`src/rtl/fixed3_scale_seq_pkg.sv`:
```
// Shared Fixed3 math types: W-bit signed fixed point with F fractional bits,
// saturation limits, FSM state encoding and real-valued constructors for benches.
`ifndef FIXED_WIDTH
`define FIXED_WIDTH 32
`endif
`ifndef FIXED_FRAC_WIDTH
`define FIXED_FRAC_WIDTH 16
`endif

package fixed3_scale_seq_pkg;

    localparam int W = `FIXED_WIDTH;
    localparam int F = `FIXED_FRAC_WIDTH;

    typedef struct packed {
        logic signed [W-1:0] Value;
    } Fixed;

    typedef struct packed {
        Fixed [2:0] Dim;
    } Fixed3;

    localparam logic signed [W-1:0] FIXED_MAX = {1'b0, {(W-1){1'b1}}};
    localparam logic signed [W-1:0] FIXED_MIN = {1'b1, {(W-1){1'b0}}};

    typedef enum logic {
        IDLE,
        MUL
    } state_t;

    // Round-to-nearest conversion from a real literal; only used by benches.
    function automatic Fixed _Fixed(input real x);
        real scaled;
        scaled = x * (2.0 ** F);
        scaled = (scaled >= 0.0) ? scaled + 0.5 : scaled - 0.5;
        _Fixed.Value = W'($rtoi(scaled));
    endfunction

    function automatic Fixed3 _Fixed3(input real x, input real y, input real z);
        _Fixed3.Dim[0] = _Fixed(x);
        _Fixed3.Dim[1] = _Fixed(y);
        _Fixed3.Dim[2] = _Fixed(z);
    endfunction

endpackage

```
`src/rtl/fixed3_scale_seq_if.sv`:
```
// Strobe/valid request bus of the Fixed3 scaler: the master issues v and s,
// the slave returns the scaled vector with valid/busy status.
interface fixed3_scale_seq_if;
    import fixed3_scale_seq_pkg::*;

    logic  strobe;
    Fixed3 v;
    Fixed  s;
    Fixed3 ov;
    logic  valid;
    logic  busy;

    modport master (output strobe, v, s, input ov, valid, busy);
    modport slave  (input strobe, v, s, output ov, valid, busy);
endinterface

```
`src/rtl/fixed_mul_sat.sv`:
```
// Combinational W x W signed fixed-point multiply with round-half-up and
// saturation to the Fixed range; intended to land in DSP slices.
module fixed_mul_sat
    import fixed3_scale_seq_pkg::*;
(
    input  Fixed a,
    input  Fixed b,
    output Fixed o
);

    localparam logic [2*W-1:0] ROUND_BIAS = (2*W)'(1) << (F - 1);

    logic        [2*W-1:0] prod;
    logic        [2*W-1:0] rounded;
    logic signed [2*W-1:0] shifted;

    // Sign-extended operands make the low 2W bits of the product exact,
    // so an unsigned multiply is sufficient.
    always_comb begin
        prod    = {{W{a.Value[W-1]}}, a.Value} * {{W{b.Value[W-1]}}, b.Value};
        rounded = prod + ROUND_BIAS;
        shifted = $signed(rounded) >>> F;
        o       = '0;
        if (shifted[2*W-1:W-1] == {(W+1){shifted[2*W-1]}}) begin
            o.Value = shifted[W-1:0];
        end else begin
            o.Value = shifted[2*W-1] ? FIXED_MIN : FIXED_MAX;
        end
    end

endmodule

```
`src/rtl/fixed3_scale_seq.sv`:
```
// Iterative Fixed3 scaler: ov = s * v, one component per cycle through a
// single shared saturating multiplier, with strobe/valid/busy handshake.
module fixed3_scale_seq
    import fixed3_scale_seq_pkg::*;
(
    input logic               clk,
    input logic               reset,
    fixed3_scale_seq_if.slave bus
);

    state_t     state;
    logic [1:0] k;
    Fixed3      v_reg;
    Fixed       s_reg;
    Fixed       operand;
    Fixed       product;

    always_comb begin
        case (k)
            2'd0:    operand = v_reg.Dim[0];
            2'd1:    operand = v_reg.Dim[1];
            default: operand = v_reg.Dim[2];
        endcase
    end

    fixed_mul_sat u_mul (
        .a(s_reg),
        .b(operand),
        .o(product)
    );

    // On the finishing edge (k==2) a new strobe is taken directly, which is
    // what sustains one vector every three cycles.
    always_ff @(posedge clk) begin
        if (reset) begin
            state     <= IDLE;
            k         <= 2'd0;
            v_reg     <= '0;
            s_reg     <= '0;
            bus.ov    <= '0;
            bus.valid <= 1'b0;
            bus.busy  <= 1'b0;
        end else begin
            bus.valid <= 1'b0;
            case (state)
                IDLE: begin
                    if (bus.strobe) begin
                        v_reg    <= bus.v;
                        s_reg    <= bus.s;
                        k        <= 2'd0;
                        state    <= MUL;
                        bus.busy <= 1'b1;
                    end
                end
                MUL: begin
                    case (k)
                        2'd0:    bus.ov.Dim[0] <= product;
                        2'd1:    bus.ov.Dim[1] <= product;
                        default: bus.ov.Dim[2] <= product;
                    endcase
                    if (k == 2'd2) begin
                        bus.valid <= 1'b1;
                        if (bus.strobe) begin
                            v_reg <= bus.v;
                            s_reg <= bus.s;
                            k     <= 2'd0;
                        end else begin
                            state    <= IDLE;
                            bus.busy <= 1'b0;
                        end
                    end else begin
                        k <= k + 2'd1;
                    end
                end
            endcase
        end
    end

endmodule
```
`src/flat_wrapper.sv`:
```
// flat-port wrapper written by rule: the top's interface ports become plain ports
module fixed3_scale_seq_flat import fixed3_scale_seq_pkg::*;
  (clk, reset, bus_strobe, bus_v, bus_s, bus_ov, bus_valid, bus_busy);
  fixed3_scale_seq_if bus_i ();
  input logic clk;
  input logic reset;
  input wire logic [$bits(bus_i.strobe)-1:0] bus_strobe;
  input wire logic [$bits(bus_i.v)-1:0] bus_v;
  input wire logic [$bits(bus_i.s)-1:0] bus_s;
  output wire logic [$bits(bus_i.ov)-1:0] bus_ov;
  output wire logic [$bits(bus_i.valid)-1:0] bus_valid;
  output wire logic [$bits(bus_i.busy)-1:0] bus_busy;
  assign bus_i.strobe = bus_strobe;
  assign bus_i.v = bus_v;
  assign bus_i.s = bus_s;
  assign bus_ov = bus_i.ov;
  assign bus_valid = bus_i.valid;
  assign bus_busy = bus_i.busy;
  fixed3_scale_seq u_core (.clk(clk), .reset(reset), .bus(bus_i));
endmodule
```
`config.mk`:
```
export PLATFORM = asap7
export DESIGN_NAME = fixed3_scale_seq_flat
export DESIGN_NICKNAME = d
export VERILOG_FILES = /design/src/rtl/fixed3_scale_seq_pkg.sv /design/src/rtl/fixed3_scale_seq_if.sv /design/src/rtl/fixed_mul_sat.sv /design/src/rtl/fixed3_scale_seq.sv /design/src/flat_wrapper.sv
export SDC_FILE = /design/constraint.sdc
export NUM_CORES = 2
export LEC_CHECK = 0
export BUFFER_PORTS_ARGS = -buffer_cell BUFx4_ASAP7_75t_R
export CAP_MARGIN = 20
export CORE_MARGIN = 1
export CORE_UTILIZATION = 65
export CORNER = TC
export CTS_BUF_LIST = BUFx4_ASAP7_75t_R
export CTS_CLUSTER_SIZE = 16
export DETAILED_ROUTE_END_ITERATION = 16
export PLACE_DENSITY = 0.89
export SETUP_SLACK_MARGIN = 20.0
export SYNTH_ARGS = -nofsm -noshare
export SYNTH_HDL_FRONTEND = slang
export SYNTH_SLANG_ARGS = --single-unit
```
`constraint.sdc`:
```
# times in ps, capacitances in fF
create_clock -name clk -period 2330 [get_ports clk]
set_input_delay 466 -clock clk [delete_from_list [all_inputs] [get_ports clk]]
set_output_delay 466 -clock clk [all_outputs]
set_load 1 [all_outputs]
```
`asap7_excerpts/config.mk`:
```
# From asap7/config.mk (excerpt)
# The design's config.mk overrides what is set with ?=.
export DONT_USE_CELLS          = *x1p*_ASAP7* *xp*_ASAP7*
export DONT_USE_CELLS          += SDF* ICG*
export IO_PLACER_H             ?= M4
export IO_PLACER_V             ?= M5
export MIN_ROUTING_LAYER       ?= M2
export MIN_CLK_ROUTING_LAYER   ?= M4
export MAX_ROUTING_LAYER       ?= M7
```
`asap7_excerpts/tech.lef`:
```
# From asap7/lef/asap7_tech_1x_201209.lef (excerpt)
LAYER M1
  TYPE ROUTING ;
  DIRECTION VERTICAL ;
  PITCH 0.036 ;
  WIDTH 0.018 ;
END M1
LAYER M2
  TYPE ROUTING ;
  DIRECTION HORIZONTAL ;
  WIDTH 0.018 ;
  PITCH 0.045 0.036 ;
END M2
LAYER M3
  TYPE ROUTING ;
  DIRECTION VERTICAL ;
  PITCH 0.036 ;
  WIDTH 0.018 ;
END M3
LAYER M4
  TYPE ROUTING ;
  DIRECTION HORIZONTAL ;
  PITCH 0.048 ;
  WIDTH 0.024 ;
END M4
LAYER M5
  TYPE ROUTING ;
  DIRECTION VERTICAL ;
  PITCH 0.048 ;
  WIDTH 0.024 ;
END M5
LAYER M6
  TYPE ROUTING ;
  DIRECTION HORIZONTAL ;
  PITCH 0.064 ;
  WIDTH 0.032 ;
END M6
LAYER M7
  TYPE ROUTING ;
  DIRECTION VERTICAL ;
  PITCH 0.064 ;
  WIDTH 0.032 ;
  TYPE ROUTING ;
  DIRECTION VERTICAL ;
END M7
# From asap7/lef/asap7sc7p5t_28_R_1x_220121a.lef (excerpt)
SITE asap7sc7p5t
  CLASS CORE ;
  SIZE 0.054 BY 0.270 ;
END asap7sc7p5t
```
`asap7_excerpts/setRC.tcl`:
```
# From asap7/setRC.tcl (excerpt)
# kohm/um and fF/um, for estimates until the routed wires are extracted.
set_layer_rc -layer M2 -resistance 4.62311E-02 -capacitance 1.84542E-01
set_layer_rc -layer M3 -resistance 3.63251E-02 -capacitance 1.53955E-01
set_layer_rc -layer M4 -resistance 2.03083E-02 -capacitance 1.89434E-01
set_layer_rc -layer M5 -resistance 1.93005E-02 -capacitance 1.71593E-01
set_layer_rc -layer M6 -resistance 1.18619E-02 -capacitance 1.76146E-01
set_layer_rc -layer M7 -resistance 1.25311E-02 -capacitance 1.47030E-01
set_wire_rc -signal -resistance 3.23151E-02 -capacitance 1.73323E-01
set_wire_rc -clock -resistance 5.13971E-02 -capacitance 1.44549E-01
```
`asap7_excerpts/cells.lib`:
```
/* An excerpt, not the whole library; the values are those that the flow read. Cells: for some kinds
   of gate, the type with the most instances after synthesis. It also covers part of the worst setup
   path after layout. Delay tables are given for some arcs of that path, cut to the rows and columns
   near its slews and loads. Where several tables fit an arc's edges, the slowest sets its delay;
   tables that set no delay on this path are left out. The other tables are samples, cut to their
   first index points. All files have the units and conditions of the first. Other cells, attributes
   and tables are omitted. */
/* asap7/lib/NLDM/asap7sc7p5t_AO_RVT_TT_nldm_211120.lib.gz */
library (asap7sc7p5t_AO_RVT_TT_nldm_211120) {
  delay_model : table_lookup;
  capacitive_load_unit (1,ff);
  leakage_power_unit : "1pW";
  time_unit : "1ps";
  voltage_unit : "1V";
  nom_temperature : 25;
  nom_voltage : 0.7;
  operating_conditions (PVT_0P7V_25C) {
    process : 1;
    temperature : 25;
    voltage : 0.7;
  }
  lu_table_template (delay_template_7x7_x1) {
    variable_1 : input_net_transition;
    variable_2 : total_output_net_capacitance;
  }
  cell (AO211x2_ASAP7_75t_R) {
    area : 0.23328;
    pin (Y) {
      direction : output;
      function : "(A1 * A2) + (B) + (C)";
      max_capacitance : 92.16;
      timing () {
        related_pin : "C";
        timing_sense : positive_unate;
        timing_type : combinational;
        when : "(A1 * !A2 * !B)";
        cell_rise (delay_template_7x7_x1) {
          index_1 ("40, 80, 160");
          index_2 ("2.88, 5.76");
          values ( \
            "36.096, 42.4712", \
            "45.1207, 51.6193", \
            "57.9709, 64.7911" \
          );
        }
      }
    }
    pin (A1) {
      direction : input;
      capacitance : 0.904652;
    }
    pin (A2) {
      direction : input;
      capacitance : 0.85239;
    }
    pin (B) {
      direction : input;
      capacitance : 0.820134;
    }
    pin (C) {
      direction : input;
      capacitance : 0.859869;
    }
  }
}
/* asap7/lib/NLDM/asap7sc7p5t_INVBUF_RVT_TT_nldm_220122.lib.gz */
library (asap7sc7p5t_INVBUF_RVT_TT_nldm_211120) {
  lu_table_template (delay_template_7x7_x1) {
    variable_1 : input_net_transition;
    variable_2 : total_output_net_capacitance;
  }
  cell (BUFx3_ASAP7_75t_R) {
    area : 0.08748;
    pin (Y) {
      direction : output;
      function : "A";
      max_capacitance : 92.16;
      timing () {
        related_pin : "A";
        timing_sense : positive_unate;
        timing_type : combinational;
        cell_rise (delay_template_7x7_x1) {
          index_1 ("5, 10");
          index_2 ("11.52, 23.04, 46.08");
          values ( \
            "29.8402, 45.2127, 75.7325", \
            "31.6066, 46.9681, 77.5072" \
          );
        }
      }
    }
    pin (A) {
      direction : input;
      capacitance : 0.62959;
    }
  }
  cell (INVx1_ASAP7_75t_R) {
    area : 0.04374;
    leakage_power () {
      value : 51.1588;
    }
    pin (Y) {
      direction : output;
      function : "!A";
      max_capacitance : 46.08;
    }
    pin (A) {
      direction : input;
      capacitance : 0.619928;
    }
  }
}
/* asap7/lib/NLDM/asap7sc7p5t_SIMPLE_RVT_TT_nldm_211120.lib.gz */
library (asap7sc7p5t_SIMPLE_RVT_TT_nldm_211120) {
  lu_table_template (delay_template_7x7_x1) {
    variable_1 : input_net_transition;
    variable_2 : total_output_net_capacitance;
  }
  power_lut_template (power_template_7x7_x1) {
    variable_1 : input_transition_time;
    variable_2 : total_output_net_capacitance;
  }
  cell (AND2x2_ASAP7_75t_R) {
    area : 0.08748;
    pin (Y) {
      direction : output;
      function : "(A * B)";
      max_capacitance : 92.16;
      timing () {
        related_pin : "B";
        timing_sense : positive_unate;
        timing_type : combinational;
        cell_rise (delay_template_7x7_x1) {
          index_1 ("10, 20, 40, 80");
          index_2 ("1.44, 2.88");
          values ( \
            "21.042, 24.6474", \
            "24.0901, 27.6689", \
            "29.1856, 32.8519", \
            "35.9253, 39.6315" \
          );
        }
      }
    }
    pin (A) {
      direction : input;
      capacitance : 0.483326;
    }
    pin (B) {
      direction : input;
      capacitance : 0.526322;
    }
  }
  cell (FAx1_ASAP7_75t_R) {
    area : 0.20412;
    leakage_power () {
      value : 212.189;
    }
    pin (CON) {
      direction : output;
      function : "(!A * !B) + (!A * !CI) + (!B * !CI)";
      max_capacitance : 46.08;
      internal_power () {
        related_pin : "CI";
        when : "(!A * B)";
        rise_power (power_template_7x7_x1) {
          index_1 ("5, 10, 20");
          index_2 ("0.72, 1.44");
          values ( \
            "0.210659, 0.211477", \
            "0.209169, 0.209889", \
            "0.204622, 0.206806" \
          );
        }
      }
    }
    pin (SN) {
      direction : output;
      function : "(A * B * !CI) + (A * !B * CI) + (!A * B * CI) + (!A * !B * !CI)";
      max_capacitance : 46.08;
      timing () {
        related_pin : "A";
        timing_sense : non_unate;
        timing_type : combinational;
        cell_rise (delay_template_7x7_x1) {
          index_1 ("20, 40");
          index_2 ("5.76, 11.52");
          values ( \
            "128.314, 229.777", \
            "133.072, 234.744" \
          );
        }
      }
    }
    pin (A) {
      direction : input;
      capacitance : 1.82696;
    }
    pin (B) {
      direction : input;
      capacitance : 1.99671;
    }
    pin (CI) {
      direction : input;
      capacitance : 1.49446;
    }
  }
  cell (NOR2x1_ASAP7_75t_R) {
    area : 0.08748;
    leakage_power () {
      value : 82.0628;
    }
    pin (Y) {
      direction : output;
      function : "(!A * !B)";
      max_capacitance : 46.08;
      timing () {
        related_pin : "B";
        timing_sense : negative_unate;
        timing_type : combinational;
        cell_fall (delay_template_7x7_x1) {
          index_1 ("5, 10, 20, 40");
          index_2 ("1.44, 2.88, 5.76");
          values ( \
            "9.9339, 14.7059, 24.0768", \
            "11.5417, 16.4448, 25.7787", \
            "14.8341, 19.867, 29.299", \
            "19.5744, 26.2043, 36.3938" \
          );
        }
      }
      internal_power () {
        related_pin : "B";
        rise_power (power_template_7x7_x1) {
          index_1 ("5, 10, 20");
          index_2 ("0.72, 1.44, 2.88");
          values ( \
            "0.228081, 0.232551, 0.235763", \
            "0.22085, 0.227728, 0.229636", \
            "0.215885, 0.21955, 0.223622" \
          );
        }
      }
    }
    pin (A) {
      direction : input;
      capacitance : 1.00136;
    }
    pin (B) {
      direction : input;
      capacitance : 1.01718;
    }
  }
}
```
After elaboration in Yosys (flattened, before gate mapping). Index checks and enable logic that the tools add are counted.

Flip-flop bits (word level): 229. Output and inout bits: 98.

$add $sub $neg: 2. $mul: 1. Eq/ne operators: 6. Muxes and demuxes: 20. Bitwise operators: 2. Reduce and logical (&&, ||, !) cells: 7.

Operator list (count): 96-bit 2-to-1 mux (2); 96-bit case mux with 2 select lines (1); 32-bit 2-to-1 mux (4); 32-bit case mux with 2 select lines (2); 64-bit by 16-bit adder with 64-bit output (second input constant) (1); 32-bit by 32-bit multiplier with 64-bit output (1); 16-bit equality test (1); 1-bit 2-to-1 mux (6); 2-bit != test (second input constant) (3); 2-bit AND reduction (3); 2-bit 2-to-1 mux (2); 1-bit case mux with 2 select lines (2); 2-bit case mux with 2 select lines (1); 2-bit OR reduction (2); 3-bit AND reduction (1); 2-bit by 1-bit adder with 2-bit output (second input constant) (1); 2-bit by 1-bit equality test with 1-bit output (second input constant) (1); 2-bit equality test (second input constant) (1); 2-bit logical NOT (1); 1-bit inverter (2).

Depth between registers and ports, before layout.
Depth in word-level cells: 6. Gate-level depth with buffers: 47.

Cells and area by module. Synthesis repeated with hierarchy kept, for this count alone.

Cell total of the unflattened synthesis: 6438. Area, all modules: 683.277 um^2.

By module, submodules not included: fixed_mul_sat (times used 1, cells each 5314, area an instance 540.612 um^2, seq. area each 0.000 um^2); fixed3_scale_seq (times used 1, cells each 1124, area an instance 142.665 um^2, seq. area each 66.776 um^2).

Least setup slack after synthesis. OpenSTA, ideal clock, no wires.

Path kind: register -> register. Start point: reg u_core.k[1]. End point: reg u_core.bus.ov[17] (netlist name). Library setup time: 19.3 ps. Arrival time: 1449.8 ps. Data required time: 2310.7 ps. Setup slack: 860.8 ps. Stages on the path, launching flop included: 39. Path through: DFFHQNx1 BUFx3 BUFx2 BUFx2 BUFx2 BUFx2 BUFx2 AO21x1 XNOR2x2 XOR2x2 AND2x2 FAx1 BUFx2 INVx1 AND2x2 AO21x1 XNOR2x2 FAx1 [... 3 more ...] FAx1 INVx1 FAx1 XOR2x2 AND4x1 AO21x1 AO21x1 NAND2x1 AND3x1 OA211x2 AO211x2 OR5x1 OR5x1 OA21x2 NOR2x2 BUFx12f BUFx12f AO211x2.

Word-level cells in the longest chain between the ends: 6.

RTL lines: from (decl) (RTL line fixed3_scale_seq.sv:12) `logic [1:0] k;`; from (signal assigned) (RTL line fixed3_scale_seq.sv:72) `k <= k + 2'd1;`; 2-bit by 1-bit equality test with 1-bit output / 2-bit logical NOT (equally long branches) (RTL line fixed3_scale_seq.sv:19, fixed3_scale_seq.sv:56); 32-bit case mux with 2 select lines (RTL line fixed3_scale_seq.sv:19) `case (k)`; 32-bit by 32-bit multiplier with 64-bit output (RTL line fixed_mul_sat.sv:20) `prod = {{W{a.Value[W-1]}}, a.Value} * {{W{b.Value[W-1]}}, b.Value};`; 64-bit by 16-bit adder with 64-bit output (RTL line fixed_mul_sat.sv:21) `rounded = prod + ROUND_BIAS;`; 16-bit equality test / 32-bit 2-to-1 mux (equally long branches) (RTL line fixed_mul_sat.sv:24, fixed_mul_sat.sv:27); 32-bit 2-to-1 mux (RTL line fixed_mul_sat.sv:24) `if (shifted[2*W-1:W-1] == {(W+1){shifted[2*W-1]}}) begin`.

Parallel ways exist; a longest one is shown, timed or not. A chain may end at the register's enable or synchronous reset.

Final worst setup path.
Start point: reg u_core.k[1]. End point: reg u_core.bus.ov[41] (netlist name).

Word-level cells in the longest chain between the ends: 6.

RTL lines (RTL line): 2-bit by 1-bit equality test with 1-bit output / 2-bit logical NOT (equally long branches) (fixed3_scale_seq.sv:19, fixed3_scale_seq.sv:56); 32-bit case mux with 2 select lines (fixed3_scale_seq.sv:19); 32-bit by 32-bit multiplier with 64-bit output (fixed_mul_sat.sv:20); 64-bit by 16-bit adder with 64-bit output (fixed_mul_sat.sv:21); 16-bit equality test / 32-bit 2-to-1 mux (equally long branches) (fixed_mul_sat.sv:24, fixed_mul_sat.sv:27); 32-bit 2-to-1 mux (fixed_mul_sat.sv:24).

Parallel ways exist; a longest one is shown, timed or not.

Use of the excerpt's cells after synthesis.
Instances and area: INVx1 (count 1984, area 86.780 um^2); NOR2x1 (count 1001, area 87.567 um^2); FAx1 (count 995, area 203.099 um^2); AND2x2 (count 240, area 20.995 um^2); AO211x2 (count 103, area 24.028 um^2); BUFx3 (count 6, area 0.525 um^2); other types (36) (count 2191, area 282.123 um^2); total (count 6520, area 705.118 um^2).

Slew, load and delay along the final worst setup path. Extracted parasitics: loads include the wires, and delays are computed at the effective capacitance, not at the whole load.

Path kind: register -> register. Clock arrival at the launching flip-flop: 97.4 ps.

Arc by arc: DFFHQNx2 (timing arc CLK to QN, transitions rise to fall, wire delay to the input 0.0 ps, input transition 19.8 ps, load capacitance 0.69 fF, cell delay 58.8 ps, output arrival 156.2 ps); BUFx3 (timing arc A to Y, transitions fall to fall, wire delay to the input 0.0 ps, input transition 20.2 ps, load capacitance 48.68 fF, cell delay 65.6 ps, output arrival 221.9 ps); INVx2 (timing arc A to Y, transitions fall to rise, wire delay to the input 10.5 ps, input transition 132.2 ps, load capacitance 19.06 fF, cell delay 83.4 ps, output arrival 315.8 ps); AO211x2 (timing arc C to Y, transitions rise to rise, wire delay to the input 7.2 ps, input transition 119.5 ps, load capacitance 3.39 fF, cell delay 52.5 ps, output arrival 375.4 ps); AND2x2 (timing arc B to Y, transitions rise to rise, wire delay to the input 0.4 ps, input transition 24.7 ps, load capacitance 0.84 fF, cell delay 23.8 ps, output arrival 399.6 ps); BUFx3 (timing arc A to Y, transitions rise to rise, wire delay to the input 0.1 ps, input transition 9.4 ps, load capacitance 41.93 fF, cell delay 61.8 ps, output arrival 461.5 ps); MAJx2 (timing arc B to Y, transitions rise to rise, wire delay to the input 18.3 ps, input transition 150.1 ps, load capacitance 1.07 fF, cell delay 51.7 ps, output arrival 531.5 ps); NOR2x1 (timing arc B to Y, transitions rise to fall, wire delay to the input 0.1 ps, input transition 15.2 ps, load capacitance 1.91 fF, cell delay 14.8 ps, output arrival 546.4 ps); FAx1 (timing arc A to SN, transitions fall to rise, wire delay to the input 0.2 ps, input transition 29.0 ps, load capacitance 6.42 fF, cell delay 140.4 ps, output arrival 687.0 ps); INVx1 (timing arc A to Y, transitions rise to fall, wire delay to the input 1.0 ps, input transition 194.1 ps, load capacitance 9.14 fF, cell delay 85.9 ps, output arrival 773.9 ps); AND2x2 (timing arc A to Y, transitions fall to fall, wire delay to the input 0.4 ps, input transition 109.8 ps, load capacitance 1.26 fF, cell delay 46.8 ps, output arrival 821.1 ps); AO21x1 (timing arc B to Y, transitions fall to fall, wire delay to the input 0.1 ps, input transition 12.8 ps, load capacitance 1.04 fF, cell delay 24.1 ps, output arrival 845.3 ps); [... 12 more ...]; OAI21x1 (timing arc A1 to Y, transitions fall to rise, wire delay to the input 0.1 ps, input transition 10.5 ps, load capacitance 1.73 fF, cell delay 16.0 ps, output arrival 1516.6 ps); AO21x1 (timing arc A2 to Y, transitions rise to rise, wire delay to the input 0.1 ps, input transition 22.7 ps, load capacitance 1.42 fF, cell delay 24.9 ps, output arrival 1541.6 ps); OAI21x1 (timing arc B to Y, transitions rise to fall, wire delay to the input 0.2 ps, input transition 17.1 ps, load capacitance 0.90 fF, cell delay 12.3 ps, output arrival 1554.0 ps); OA21x2 (timing arc B to Y, transitions fall to fall, wire delay to the input 0.1 ps, input transition 13.1 ps, load capacitance 0.68 fF, cell delay 18.2 ps, output arrival 1572.3 ps); INVx1 (timing arc A to Y, transitions fall to rise, wire delay to the input 0.0 ps, input transition 8.6 ps, load capacitance 1.91 fF, cell delay 12.9 ps, output arrival 1585.3 ps); OA21x2 (timing arc A1 to Y, transitions rise to rise, wire delay to the input 0.1 ps, input transition 19.8 ps, load capacitance 2.26 fF, cell delay 27.8 ps, output arrival 1613.2 ps); NOR2x1 (timing arc B to Y, transitions rise to fall, wire delay to the input 0.2 ps, input transition 16.0 ps, load capacitance 5.01 fF, cell delay 25.1 ps, output arrival 1638.5 ps); OR5x1 (timing arc A to Y, transitions fall to fall, wire delay to the input 0.4 ps, input transition 42.5 ps, load capacitance 0.55 fF, cell delay 44.6 ps, output arrival 1683.5 ps); AO22x1 (timing arc A1 to Y, transitions fall to fall, wire delay to the input 0.0 ps, input transition 14.6 ps, load capacitance 4.42 fF, cell delay 41.5 ps, output arrival 1725.1 ps); NOR2x2 (timing arc B to Y, transitions fall to rise, wire delay to the input 0.9 ps, input transition 37.5 ps, load capacitance 1.25 fF, cell delay 14.8 ps, output arrival 1740.8 ps); BUFx6f (timing arc A to Y, transitions rise to rise, wire delay to the input 0.1 ps, input transition 17.2 ps, load capacitance 97.79 fF, cell delay 43.4 ps, output arrival 1784.3 ps); AO211x2 (timing arc A1 to Y, transitions rise to rise, wire delay to the input 78.7 ps, input transition 279.5 ps, load capacitance 0.86 fF, cell delay 74.5 ps, output arrival 1937.5 ps).

Arrival time: 1937.6 ps. Data required time: 2412.1 ps. Setup slack: 474.5 ps.

==> impl_metrics.csv <==
group,metric,value,unit
place,gp_congestion,0.654,
run_status,status,"complete, no violations",
yosys,synth_top_area_cell,"FAx1",
drt,drt_iter0_drc,1186,
worst_setup_path,r2r_cells,35,
clock_network,clkSlewWorstSetupHoldPaths,20,ps
drt,antenna_left,0,
yosys,synthArstFlopShare,0,
timing,hold_viol_final,0,
clock_network,cts-htree-levels,2,
die,die_w,34.9,um
die,dieArea,0.00122,mm^2
timing,slew_headroom,0.121,
die,rows,121,
timing,fin_worst_skew,9.17,ps
hold_path,holdPathEnd,"u_core.bus.ov[54]",
clock_network,max-clock-path-buffers,3,
yosys,synth.distinct_cells,42,
yosys,ys_seq_elements,229,
clock_network,clk_latency,101,ps
clock_network,holdBufCountCts,0,
yosys,ys.flop_type,"DFFHQNx1",
die,start_util,0.656,
worst_setup_path,reg2reg_setup_slack,474,ps
layout,syn_to_final_growth,2.47,%
worst_setup_path,crit_type,"reg2reg",
layout,finalNetCount,7625,
yosys,synthDominantCellAreaShare,0.288,
layout,drive_above_1_share,0.258,
global_routing,grt_max_degree,147,
drt,route.detailed.drc,0,
yosys,yosys-top-cells-area,"FAx1 (29%), NOR2x1 (12%), INVx1 (12%)",
yosys,synthCells,6520,
clock_network,post-cts-setup-buffer-count,0,
worst_setup_path,slowest_delay,165,ps
worst_setup_path,slowest_stage,"FAx1",
worst_setup_path,end_kind,"flop",
yosys,yosysWarnings,1,
worst_setup_path,worst_r2r_endpoint,"u_core.bus.ov[41]",
drt,vias,49827,
die,die_h,34.9,um
drt,wl_per_cell,2.37,um
timing,finalMaxSlewViolations,0,
global_routing,grt_first_pass_wirelength,25.7,mm
timing,worst_slew_pin_slew,281,ps
drt,via_per_inst,7.30,
timing,fin_crit_sh,0.796,
worst_setup_path,crit_path_max_fanout,93,
worst_setup_path,cpMostUsedCell,"INVx1",
worst_setup_path,worstReg2RegStart,"u_core.k[1]",
layout,n_antenna_cell,0,
die,top_level_ports,229,
yosys,ys_seq_area_frac,0.0947,
clock_network,cts_root_buffer,"BUFx4",
yosys,synth.most_common_cell,"INVx1",
timing,max_freq,0.539,GHz
hold_path,hp-class,"reg2reg",
hold_path,worstHoldStart,"u_core.bus.ov[54]",
yosys,ys_top_cells_by_count,"INVx1 (1984), NOR2x1 (1001), FAx1 (995)",
timing,post-route-min-period,1856,ps
clock_network,numCtsBuffers,38,
clock_network,cts_tree,"done",
drt,first_pass_iters,5,
worst_setup_path,cp-start-kind,"flop",
place,dp_hpwl,13.3,mm
timing,rsz0062_at_grt,"false",
timing,setup-violations-final,0,
global_routing,grt_pass1_vias,49754,
die,core,0.00107,mm^2
worst_setup_path,worstPathArrival,1938,ps
yosys,syn_nets,7646,
drt,totalWireLength,16.2,mm
clock_network,clock_sinks,229,
global_routing,grt_overflow,0,
yosys,syn_area,705,um^2
hold_path,whs_path_depth,2,
place,port-buffer-count,228,
worst_setup_path,worstPathRequired,2412,ps
global_routing,grt.total_usage,0.162,
clock_network,cts_resized,0,
yosys,avgSynthCellArea,0.108,um^2
job,max_cap_viol_count,0,
timing,finalSetupTns,0,ps
## critical path: cells and delay by family, from the launching register on
kind            cells  cell delay, ps
fa+ha+maj           6             524
buf+inv            10             429
compound gates     10             317
simple gates        7             214
xor+xnor            2             161
flops               1              59
## cell usage in the layout, fill, tap and decap left out, types with 2 or more instances in the layout
| cell type | Yosys | final |
|---|---|---|
| AND2x2 | 240 | 240 |
| AND3x1 | 85 | 85 |
| AND4x1 | 11 | 11 |
| AND5x1 | 8 | 8 |
| AO211x2 | 103 | 103 |
| AO21x1 | 147 | 140 |
| AO21x2 | 0 | 7 |
| AO221x1 | 10 | 10 |
| AO22x1 | 8 | 8 |
| AO32x1 | 3 | 3 |
| AO33x2 | 2 | 2 |
| AOI211x1 | 8 | 8 |
| AOI21x1 | 31 | 31 |
| AOI221x1 | 2 | 2 |
| AOI22x1 | 4 | 4 |
| BUFx24 | 0 | 2 |
| BUFx3 | 6 | 71 |
| BUFx4 | 0 | 285 |
| DFFHQNx1 | 229 | 201 |
| DFFHQNx2 | 0 | 28 |
| FAx1 | 995 | 995 |
| INVx1 | 1984 | 1982 |
| INVx2 | 1 | 9 |
| MAJx2 | 143 | 143 |
| NAND2x1 | 199 | 199 |
| NAND3x1 | 10 | 10 |
| NOR2x1 | 1001 | 1001 |
| NOR3x1 | 7 | 7 |
| OA211x2 | 164 | 164 |
| OA21x2 | 67 | 67 |
| OAI21x1 | 38 | 38 |
| OAI22x1 | 3 | 3 |
| OR2x2 | 173 | 173 |
| OR3x1 | 71 | 71 |
| OR4x1 | 15 | 15 |
| OR5x1 | 11 | 11 |
| XNOR2x2 | 253 | 253 |
| XOR2x2 | 126 | 126 |
## layer usage
metal,GRT usage,routed length (um),vias to the layer above,part of all wire
M1,-,-,16559,-
M6,0.00345,19,6,0.0012
M2,0.342,4170,27960,0.26
M3,0.359,8670,4740,0.54
M7,0.000408,14,-,0.00086
M4,0.0526,2760,545,0.17
M5,0.0335,577,17,0.036
## per-stage QoR
step	cells	utilization	setup WS [ps]	hold slack [ps]	cell area, um^2
floorplan	6520	-	861	71.3	705
global placement	6760	0.666	581	74.5	715
detailed placement	6760	0.666	553	73.8	715
CTS	6825	0.672	553	75.6	722
global route	6827	0.673	434	76.9	723
finish	6827	0.673	474	74.7	723
## area by class of cell
class,instances,area [um^2]
Clock inverter,8,0.496
Inverter,1985,86.9
Multi-Input combinational cell,3942,523
Tap cell,303,8.84
Fill cell,4831,352
Clock buffer,57,5.82
Sequential cell,229,67.2
Timing Repair Buffer,303,30.7
## logic make-up after synthesis
group | Yosys count | synth area share
flip-flops | 229 | 0.0947
XOR/XNOR | 380 | 0.0865
AO/OA/AOI/OAI | 591 | 0.109
buffers and inverters | 2349 | 0.164
adder cells (fa/ha/maj) | 1138 | 0.315
AND/OR/NAND/NOR | 1833 | 0.231
## worst max-delay path by stage
stage	from	endpoint	slack [ps]	cells past startpoint
final	u_core.k[1]	u_core.bus.ov[41]	474	35
after global routing	u_core.k[1]	u_core.bus.ov[18]	434	35
after CTS	u_core.k[1]	u_core.bus.ov[41]	553	35
after detailed placement	u_core.k[1]	u_core.bus.ov[41]	553	35
after global placement	u_core.k[1]	u_core.bus.ov[7]	581	35
after floorplan	u_core.k[1]	u_core.bus.ov[17]	861	38
Power is not shown: default switching activity piles up to over one toggle a cycle in this logic, so the estimate is an artifact.
